===== src/rtl/mc_window_datapath.sv =====
// Multi-cycle windowed accumulator datapath with its controller FSM and one shared req/ack memory port.
// Define MCDP_WINDOW_EN to add the register window (wnd) and the WIN instruction.
module mc_window_datapath #(
    parameter int unsigned DW   = 16,
    parameter int unsigned AW   = 12,
    parameter int unsigned NREG = 8
) (
    input  logic          clk,
    input  logic          rst,
    input  logic          start,
    output logic          mem_req,
    output logic          mem_we,
    output logic [AW-1:0] mem_addr,
    output logic [DW-1:0] mem_wdata,
    input  logic [DW-1:0] mem_rdata,
    input  logic          mem_ack,
    output logic [AW-1:0] pc,
    output logic          zero,
    output logic          halted
);
    localparam int unsigned WB = $clog2(NREG);

    localparam logic [3:0] OP_LDA  = 4'h0;
    localparam logic [3:0] OP_STA  = 4'h1;
    localparam logic [3:0] OP_JMP  = 4'h2;
    localparam logic [3:0] OP_BZ   = 4'h3;
    localparam logic [3:0] OP_ALU  = 4'h8;
    localparam logic [3:0] OP_ADDI = 4'hC;
    localparam logic [3:0] OP_WIN  = 4'hE;
    localparam logic [3:0] OP_HALT = 4'hF;

    typedef enum logic [2:0] {
        S_IDLE,
        S_FETCH,
        S_DECODE,
        S_EXEC,
        S_MEM,
        S_HALT
    } state_t;

    state_t          state;
    logic [15:0]     ir;
    logic [DW-1:0]   a;
    logic [DW-1:0]   b;
    logic [DW-1:0]   regs [NREG];

    logic [3:0]      op;
    logic [WB-1:0]   idx_a;
    logic [WB-1:0]   idx_b;
    logic [WB-1:0]   idx_0;
    logic [DW-1:0]   alu_res;
    logic [DW-1:0]   exec_res;
    logic [AW-1:0]   bz_target;
    logic [AW-1:0]   next_pc;

    assign op = ir[15:12];

`ifdef MCDP_WINDOW_EN
    logic [WB-1:0] wnd;
    assign idx_a = WB'(ir[11:10]) + wnd;
    assign idx_b = WB'(ir[9:8]) + wnd;
    assign idx_0 = wnd;
`else
    assign idx_a = WB'(ir[11:10]);
    assign idx_b = WB'(ir[9:8]);
    assign idx_0 = '0;
`endif

    // ALU on the operands latched in DECODE
    always_comb begin
        alu_res = a;
        case (ir[2:0])
            3'd0:    alu_res = a + b;
            3'd1:    alu_res = a - b;
            3'd2:    alu_res = a & b;
            3'd3:    alu_res = a | b;
            3'd4:    alu_res = a ^ b;
            3'd5:    alu_res = ~b;
            3'd6:    alu_res = b;
            default: alu_res = a;
        endcase
        exec_res = (op == OP_ADDI) ? (a + {{(DW-8){ir[7]}}, ir[7:0]}) : alu_res;
    end

    // Branch target keeps the upper bits of the already-incremented PC
    always_comb begin
        bz_target      = pc;
        bz_target[7:0] = ir[7:0];
        next_pc        = pc;
        if (op == OP_JMP) begin
            next_pc = ir[AW-1:0];
        end else if ((op == OP_BZ) && zero) begin
            next_pc = bz_target;
        end
    end

    always_ff @(posedge clk or posedge rst) begin
        if (rst) begin
            state     <= S_IDLE;
            pc        <= '0;
            ir        <= '0;
            a         <= '0;
            b         <= '0;
            zero      <= 1'b0;
            halted    <= 1'b0;
            mem_req   <= 1'b0;
            mem_we    <= 1'b0;
            mem_addr  <= '0;
            mem_wdata <= '0;
`ifdef MCDP_WINDOW_EN
            wnd       <= '0;
`endif
            for (int i = 0; i < int'(NREG); i++) begin
                regs[i] <= '0;
            end
        end else begin
            case (state)
                S_IDLE: begin
                    if (start) begin
                        state    <= S_FETCH;
                        mem_req  <= 1'b1;
                        mem_we   <= 1'b0;
                        mem_addr <= pc;
                    end
                end
                S_FETCH: begin
                    if (mem_ack) begin
                        ir      <= mem_rdata[15:0];
                        pc      <= pc + AW'(1);
                        mem_req <= 1'b0;
                        state   <= S_DECODE;
                    end
                end
                S_DECODE: begin
                    a <= regs[idx_a];
                    b <= regs[idx_b];
                    case (op)
                        OP_LDA, OP_STA: begin
                            state     <= S_MEM;
                            mem_req   <= 1'b1;
                            mem_we    <= (op == OP_STA);
                            mem_addr  <= ir[AW-1:0];
                            mem_wdata <= regs[idx_0];
                        end
                        OP_ALU, OP_ADDI: begin
                            state <= S_EXEC;
                        end
                        OP_HALT: begin
                            state  <= S_HALT;
                            halted <= 1'b1;
                        end
                        default: begin
`ifdef MCDP_WINDOW_EN
                            if (op == OP_WIN) begin
                                wnd <= ir[WB-1:0];
                            end
`endif
                            pc       <= next_pc;
                            state    <= S_FETCH;
                            mem_req  <= 1'b1;
                            mem_we   <= 1'b0;
                            mem_addr <= next_pc;
                        end
                    endcase
                end
                S_EXEC: begin
                    regs[idx_a] <= exec_res;
                    zero        <= (exec_res == '0);
                    state       <= S_FETCH;
                    mem_req     <= 1'b1;
                    mem_we      <= 1'b0;
                    mem_addr    <= pc;
                end
                S_MEM: begin
                    if (mem_ack) begin
                        if (!mem_we) begin
                            regs[idx_0] <= mem_rdata;
                        end
                        state    <= S_FETCH;
                        mem_req  <= 1'b1;
                        mem_we   <= 1'b0;
                        mem_addr <= pc;
                    end
                end
                S_HALT: begin
                    state <= S_HALT;
                end
                default: begin
                    state   <= S_IDLE;
                    mem_req <= 1'b0;
                end
            endcase
        end
    end
endmodule

===== config.mk =====
export PLATFORM = ihp-sg13g2
export DESIGN_NAME = mc_window_datapath
export DESIGN_NICKNAME = d
export VERILOG_FILES = /design/src/rtl/mc_window_datapath.sv
export SDC_FILE = /design/constraint.sdc
export NUM_CORES = 1
export LEC_CHECK = 0
export BUFFER_PORTS_ARGS = -buffer_cell sg13g2_buf_2
export CORE_MARGIN = 35
export CORE_UTILIZATION = 56
export DETAILED_ROUTE_END_ITERATION = 8
export GPL_ROUTABILITY_DRIVEN = 0
export PLACE_DENSITY = 0.87
export SLEW_MARGIN = 0
export SYNTH_ARGS = -nofsm -noshare
export SYNTH_HDL_FRONTEND = slang
export SYNTH_SLANG_ARGS = --single-unit

===== constraint.sdc =====
create_clock -name clk -period 3.4 [get_ports clk]
set_input_delay 0.68 -clock clk [delete_from_list [all_inputs] [get_ports clk]]
set_output_delay 0.68 -clock clk [all_outputs]
set_load 0.05 [all_outputs]

Word level (Yosys, flattened, before mapping)
Cells that the tools add are included.
{ "totals": {"ff_bits": 223, "input_bits": 20} }
{ "classes": {"addsub": 4, "magnitude_cmp": 3, "eq_ne": 23, "muxes": 36, "bitwise_logic": 8, "reduce_logical": 22} }
{ "op_table": {"columns": ["op", "n"], "rows": [
  ["2-to-1 mux 128 bit", 2],
  ["case mux 128 bit (2 select lines)", 1],
  ["bitwise mux 128 bit", 1],
  ["case mux 16 bit (7 select lines)", 1],
  ["binary-select mux 16 bit (select 3 bit)", 2],
  ["2-to-1 mux 16 bit", 6],
  ["2-to-1 mux 12 bit", 5],
  ["demux 16 bit (select 3 bit)", 1],
  ["case mux 12 bit (2 select lines)", 2],
  ["case mux 12 bit (4 select lines)", 1],
  ["adder 16 bit", 2],
  ["case mux 3 bit (6 select lines)", 1],
  ["AND 16 bit", 1],
  ["logical NOT 16 bit", 1],
  ["inverter 16 bit", 1],
  ["bitwise OR 16 bit", 1],
  ["subtractor 16 bit", 1],
  ["XOR 16 bit", 1],
  ["== test 3 bit, second input constant", 5],
  ["adder 12 x 1 -> 12 bit, second input constant", 1],
  ["== test 3 x 2 -> 1 bit, second input constant", 4],
  ["== test 4 bit, second input constant", 3],
  ["!= test 2 bit, second input constant", 6],
  ["2-to-1 mux 3 bit", 3],
  ["other kinds (25)", 43]
]} }

Longest topological paths before layout
Gate-level depths: netlist of the first run.
{ "depth": {"depth_word": 7, "depth_mapped": 19, "mapped_depth_nobuf": 14} }

Worst setup path before layout of the first run
Ideal clock, no wire load.
{ "synth_path": {"path_type": "register to register", "start": "register b[0]", "end": "register regs[127] (netlist bit)", "arrival_time_ns": 2.213, "required_time_ns": 3.283, "path_slack_ns": 1.071, "stages_incl_launch_ff": 17, "path_buffers": 2, "cell_sequence": "dfrbpq_1 > buf_8 > nor3_2 > a221oi_1 > a221oi_1 > o21ai_1 > nor3_2 > a221oi_1 > buf_4 > nor4_2 > nor4_1 > nor4_2 > nor4_1 > nor4_2 > mux2_2 > nand2_2 > a21o_1"} }
{ "synth_between": {"elab_chain_len": 5} }
{ "synth_rtl": {"columns": ["element", "line", "rtl"], "rows": [
  ["from (decl)", "44", "logic [DW-1:0] b;"],
  ["from (signal assigned)", "136", "b <= regs[idx_b];"],
  ["subtractor 16 bit / adder 16 bit (equally long branches)", "74, 73", null],
  ["case mux 16 bit (7 select lines) (*)", "72", "case (ir[2:0])"],
  ["2-to-1 mux 16 bit (*)", "82", "exec_res = (op == OP_ADDI) ? (a + {{(DW-8){ir[7]}}, ir[7:0]}) : alu_res;"],
  ["bitwise mux 128 bit (*)", "167", "regs[idx_a] <= exec_res;"],
  ["case mux 128 bit (2 select lines) (*)", "117", "case (state)"],
  ["to (signal, indexed assignment)", "167", null],
  ["to (signal, indexed assignment)", "177", "regs[idx_0] <= mem_rdata;"],
  ["to (decl)", "45", "logic [DW-1:0] regs [NREG];"]
]} }
Mark *: on every way between the ends. The rest lies on a longest branch, timed or not.
A chain may end at the register's enable or synchronous reset.

Final worst setup path of the first run
{ "layout_path": {"start": "register ir[0]", "end": "register zero"} }
{ "layout_between": {"elab_chain_len": 4} }
{ "layout_rtl": {"columns": ["element", "line", "rtl"], "rows": [
  ["from (decl)", "42", "logic [15:0] ir;"],
  ["from (signal assigned)", "128", "ir <= mem_rdata[15:0];"],
  ["parallel branches: the longest is 2 deep, another holds adder 16 bit", null, null],
  ["2-to-1 mux 16 bit (*)", "82", null],
  ["logical NOT 16 bit (*)", "168", "zero <= (exec_res == '0);"],
  ["to (signal assigned)", "168", null],
  ["to (decl)", "18", "output logic zero,"]
]} }
Every way passes the cells marked *.

==> results of run 1 <==
-- flip-flops by register name, summed over array words and instances (netlist names) --
name / count
regs: 64
a: 16
b: 16
ir: 16
mem_wdata: 16
mem_addr: 12
pc: 12
state: 3
halted: 1
mem_req: 1
mem_we: 1
zero: 1
-- where the power goes --
| group | switching [mW] | total, mW | internal [mW] |
|---|---|---|---|
| Sequential | 0.539 | 4.14 | 3.60 |
| Combinational | 3.40 | 5.59 | 2.18 |
| Clock | 0.651 | 2.05 | 1.40 |
| Total | 4.59 | 11.8 | 7.18 |
-- cells in the final DEF, fill, tap and decap left out, types with 9 or more instances in the layout --
master,instances
a21o_1,19
a221oi_1,31
nand3_1,27
buf_2,63
a22oi_1,35
inv_1,47
mux4_1,32
xor2_1,13
buf_1,134
nand3b_1,9
mux2_1,64
dfrbpq_1,159
nor2_1,82
o21ai_1,178
or2_1,13
buf_8,33
and2_1,24
nor3_1,36
nand2_1,150
buf_16,16
nor2b_1,9
nand2b_1,20
a21oi_1,73
nor4_1,11
xnor2_1,46
-- kinds of logic after synthesis --
logic type	count (synthesis)
and+or+nand+nor	412
AOI/OAI and AO/OA	336
buffers and inverters	177
DFF	159
muxes	97
xor gates and xnor gates	59
-- layout make-up --
type	count	area share (%)
Multi-Input combinational cell	904	47.7
Timing Repair Buffer	197	7.27
Sequential cell	159	36.7
Inverter	47	1.21
Clock buffer	49	7.09
Clock inverter	1	0.0256
-- worst max-delay path, cell delays in order, from the launching register on --
cell      delay, ps
dfrbpq_1        230
buf_1           170
and2_1          150
a221oi_1        280
o21ai_1         150
a221oi_1        250
nor3_1          100
o21ai_1         380
nor2_1          180
a22oi_1         160
xor2_1          140
o21ai_1         100
a21o_1          170
nor4_1          200
nand4_1         170
o21ai_1         130
-- through the flow --
step / worst slack, ps / cell area, um2
floorplan: 1070 / 19200
global placement: 582 / 19700
detailed placement: 453 / 19700
CTS: 377 / 21200
global route: 56.6 / 21200
finish: 299 / 21200
-- Yosys cell counts (2+ instances only) --
library cell	n
buf_2	16
or3_1	7
nor4_2	4
buf_1	108
nor2_2	2
and3_1	5
buf_4	4
inv_1	47
mux2_1	64
o21ai_1	178
nor4_1	11
dfrbpq_1	159
nand3b_1	9
nand2_1	150
nor2b_1	9
a221oi_1	31
buf_8	2
nand3_1	27
a21o_1	19
nor3_2	2
nor2_1	82
nand4_1	5
a21oi_1	73
xnor2_1	46
nor3_1	36
or2_1	13
a22oi_1	35
xor2_1	13
and2_1	24
nand2b_1	20
or4_1	4
mux4_1	32
-- metal layers --
layer / vias to the layer above / GRT usage, % / share of wire, %
Metal5: - / 0 / 0.40
Metal4: 31 / 0.725 / 9.4
Metal3: 717 / 13.8 / 43
Metal2: 4904 / 22.3 / 47
Metal1: 4748 / - / -
-- final timing paths --
check / start / to / slack, ps / cells past startpoint
min reg2reg: mem_addr[1] / mem_addr[1] / 280 / 2
min: mem_addr[1] / mem_addr[1] / 280 / 2
max in group asynchronous: rst / regs[90] / 1990 / 5
min in group asynchronous: rst / ir[13] / 750 / 3
max: ir[0] / zero / 300 / 15
max reg2reg: ir[0] / zero / 300 / 15
==> metrics.cfg, run 1 <==
[cells_and_area]
fin_cells = 1357
final_core_util_pct = 63.3
fillCellCount = 1504
fin_nets = 1378
syn_to_final_growth_pct = 10.5
multi_input_area_mm2 = 0.0101
regArea_mm2 = 0.00779
drive_above_1_share_pct = 9.06
num_antenna_cells = 0

[grt]
grt-ovfl-total = 0
grt_max_degree = 17
antenna_found_initial = 0
grt_pass1_wl_mm = 69.7
grt_pass1_vias = 9900
grt_use_total_pct = 8.96

[synth]
post_synth_num_cell_types = 35
synth_top_area_cell = dfrbpq_1
synth_top_area_share_pct = 40.6
synth_area_mm2 = 0.0192
syn_inst = 1240
synth_comb_area_leader = simple AND/OR/NAND/NOR gates
ys_top_cells_by_area = dfrbpq_1 41%, o21ai_1 8.4%, mux4_1 6.3%
syn-num-nets = 1260
synth-compound-area-share_pct = 17.4
synth_xor_area_share_pct = 4.46
yosysWarnings = 1
syn_area_per_cell_um2 = 15.5
ys_seq_area_share_pct = 40.6
synth_seq_cells = 159
yosys-mux-area-fraction_pct = 12.5
synth-simple-area-share_pct = 18.3
ys.flop_type = dfrbpq_1

[sta]
hold_slack_ps = 281
fin_crit_sh_pct = 91.2
setup_viol = 0
drv_fanout = 1
relSlewSlack_pct = 82.0
setup_tns_ps = 0
final_hold_viol_count = 0
tightest_slew_ps = 451
timing.fmax_mhz = 322
rsz0062_at_grt = false
fin_crit_ps = 3100
final-max-slew-violation-count = 0
fin_worst_skew_ps = 9.31

[power_and_ir_drop]
power.leakage_nw = 938
finalPower_mw = 11.8
pwr_density_cell_mw_per_mm2 = 555
ir_drop_mv = 13.3

[placed_design]
hpwlAfterDp_mm = 32.6
post-place-cells = 1307
port_buffers = 63

[cts]
cts_inserted_buffers = 49
root_buffer = buf_8
clk_pin_slew_ps = 30
h-tree-depth = 5
cts.sinks = 159
cts_tree = built
ctsHoldBuffers = 0
postCtsSetupRepairBufs = 0
clk_latency_ps = 370
cts.path.max_buffers = 3
ctsResizeCount = 0

[status]
status = finished, violations left
violations = max-fanout violations

[detailed_routing]
routedWlPerCell_um = 33.4
drc = 0
num_vias = 10400
ant_nets = 0
wl_metal2_mm = 21.3
totalWireLength_mm = 45.4
first_pass_iters = 5
dr_wl_metal4_mm = 4.27
first_iter_violations = 1038
viasPerCell = 7.66
metal3_length_mm = 19.6

[setup_path]
critPathLaunchType = register
cp_max_fo = 8
arrival_ps = 3330
end_kind = register
cp.required_ps = 3630
critPathKind = register to register

[floorplanning]
core-area_mm2 = 0.0335
die_y_um = 255
die_w_um = 255
rows = 48
taps = 0
die_area_mm2 = 0.0651
initial_core_util_pct = 57.3
io_pins = 64

[run]
cap_violations = 0

[hold_path]
min_path_type = register to register

No activity file was read; power rests on OpenSTA's default activity.
==> run 2, diff against run 1 <==
--- a/config.mk
+++ b/config.mk
@@ -7,10 +7,10 @@
 export LEC_CHECK = 0
 export BUFFER_PORTS_ARGS = -buffer_cell sg13g2_buf_2
 export CORE_MARGIN = 35
-export CORE_UTILIZATION = 56
+export CORE_UTILIZATION = 61
 export DETAILED_ROUTE_END_ITERATION = 8
 export GPL_ROUTABILITY_DRIVEN = 0
-export PLACE_DENSITY = 0.87
+export PLACE_DENSITY = 0.9
 export SLEW_MARGIN = 0
 export SYNTH_ARGS = -nofsm -noshare
 export SYNTH_HDL_FRONTEND = slang
==> constraint.sdc (replaced) <==
create_clock -name clk -period 3.8 [get_ports clk]
set_input_delay 0.76 -clock clk [delete_from_list [all_inputs] [get_ports clk]]
set_output_delay 0.76 -clock clk [all_outputs]
set_load 0.05 [all_outputs]
==> run 2 against run 1 <==
Compared with the run above:
- the run still ends with max-fanout violations unresolved
- design area about the same
- critical path type unchanged
- clock skew up 3.0 ps
- wire length up 8.0%
- via count up 4.4%
- die area down 6.0%
- sequential share of layout area about the same
- critical path depth up 1
- first-iteration DRC count up 14%
- register-to-register slack better by 300 ps
- largest power group unchanged
- final cell count down 0.15%
- sequential cell count unchanged
==> metrics.cfg, run 2 (same netlist as run 1, synthesis figures left out) <==
[sta]
timing.fmax_mhz = 312
fin_crit_ps = 3210
setup_tns_ps = 0
relSlewSlack_pct = 76.7
rsz0062_at_grt = false
fin_crit_sh_pct = 84.4
setup_viol = 0
drv_fanout = 1
final_hold_viol_count = 0
fin_worst_skew_ps = 12.4
final-max-slew-violation-count = 0
tightest_slew_ps = 585

[setup_path]
path_cells = buf_1 -> inv_1 -> buf_1 -> nor2_2 -> a21oi_1 -> o21ai_1 -> nor2_1 -> a221oi_1 -> nor4_2 -> nor3_1 -> xnor2_1 -> o21ai_1 -> mux2_1 -> nor4_1 -> nand4_1 -> o21ai_1
cp_max_fo = 8
arrival_ps = 3440
cp.required_ps = 4040
slowest_stage = a221oi_1
slowest_delay_ps = 360
critPathKind = register to register
critPathLaunchType = register
cp_common_cell = o21ai_1
end_kind = register

[power_and_ir_drop]
power.switching_mw = 4.27
p_int_mw = 6.43
ir_drop_mv = 10.7
seqPwrFrac_pct = 35.0
switching_share_pct = 39.9
power.leakage_nw = 784
pwr_density_cell_mw_per_mm2 = 504
pwr-share-clk_pct = 17.2
pwr-share-comb_pct = 47.8

[detailed_routing]
viasPerCell = 8.01
first_pass_iters = 5
wl_metal2_mm = 22.1
routedWlPerCell_um = 36.2
drc = 0
first_iter_violations = 1181
totalWireLength_mm = 49.0
dr_wl_metal4_mm = 6.54
metal3_length_mm = 20.2
ant_nets = 0
num_vias = 10900

[cts]
ctsHoldBuffers = 0
cts_tree = built
clk_pin_slew_ps = 30
ctsResizeCount = 0
postCtsSetupRepairBufs = 0
clk_latency_ps = 380
cts_inserted_buffers = 49
h-tree-depth = 5
cts.sinks = 159
root_buffer = buf_8
cts.path.max_buffers = 3

[cells_and_area]
syn_to_final_growth_pct = 10.4
largest-register = regs
num_antenna_cells = 0
drive_above_1_share_pct = 9.00
largest_reg_flops = 64
fillCellCount = 1216
final_core_util_pct = 68.9
fin_cells = 1355
layout_commonest_cell = o21ai_1
most-common-layout-cells = 178 x o21ai_1, 159 x dfrbpq_1, 150 x nand2_1
fin_nets = 1376
fin_area_mm2 = 0.0212
regArea_mm2 = 0.00779
multi_input_area_mm2 = 0.0101

[status]
status = finished, violations left
violations = max-fanout violations

[floorplanning]
io_pins = 64
die_w_um = 247
initial_core_util_pct = 62.4
core-area_mm2 = 0.0308
rows = 46
die_area_mm2 = 0.0612
taps = 0
die_y_um = 247

[hold_path]
min_path_type = register to register

[placed_design]
hpwlAfterDp_mm = 34.0
placed_area_mm2 = 0.0197
post-place-cells = 1305
port_buffers = 63

[grt]
grt_max_degree = 17
antenna_found_initial = 0
grt-ovfl-total = 0
grt_pass1_wl_mm = 74.2
grt_use_total_pct = 10.3
grt_pass1_vias = 10100

[run]
cap_violations = 0

==> run 2: critical path: cells and delay by family, from the launching register on <==
kind / cells / cell delay (ps)
multiplexers: 1 / 200
AND/OR/NAND/NOR: 6 / 1150
XOR/XNOR: 1 / 150
buffers and inverters: 3 / 440
flip-flops: 1 / 250
AO/OA/AOI/OAI: 5 / 880
==> run 2: cell type report <==
class                      instances  area share [%]
clock buffer                      49            7.09
clock inverter                     1          0.0257
inverter                          47            1.21
multi-input combinational        904            47.7
sequential                       159            36.7
timing repair buffer             195            7.21
==> run 2: path summary, 6_finish.rpt <==
check | depth (start not counted) | from | slack, ps | endpoint
hold / removal | 2 | mem_addr[6] | 280 | mem_addr[6]
setup / recovery | 16 | ir[0] | 590 | zero
hold reg to reg | 2 | mem_addr[6] | 280 | mem_addr[6]
min in group asynchronous | 2 | rst | 780 | regs[113]
setup reg to reg | 16 | ir[0] | 590 | zero
max in group asynchronous | 6 | rst | 2040 | a[13]
==> run 2: stage by stage <==
step	power [mW]	worst slack, ps	hold WS, ps
6_report	10.7	594	280
5_1_grt	11.1	432	306
4_1_cts	10.5	697	283
3_5_place_dp	8.51	789	277
3_3_place_gp	8.31	982	272
2_1_floorplan	7.39	126	272
==> run 2: routing by layer <==
layer	share of wire, %	up-vias	global-route usage (%)
Metal5	0.23	-	0
Metal4	13	23	1.54
Metal3	41	995	15.1
Metal2	45	5101	26.0
Metal1	-	4738	-
==> run 2: power by group through the flow <==
| stage | sequential, mW | clock, mW | combinational (mW) |
|---|---|---|---|
| 2_1_floorplan | 3.75 | 0 | 3.64 |
| 3_3_place_gp | 3.65 | 0 | 4.65 |
| 3_5_place_dp | 3.70 | 0 | 4.81 |
| 4_1_cts | 3.72 | 1.82 | 4.97 |
| 5_1_grt | 3.79 | 1.91 | 5.44 |
| 6_report | 3.74 | 1.84 | 5.12 |
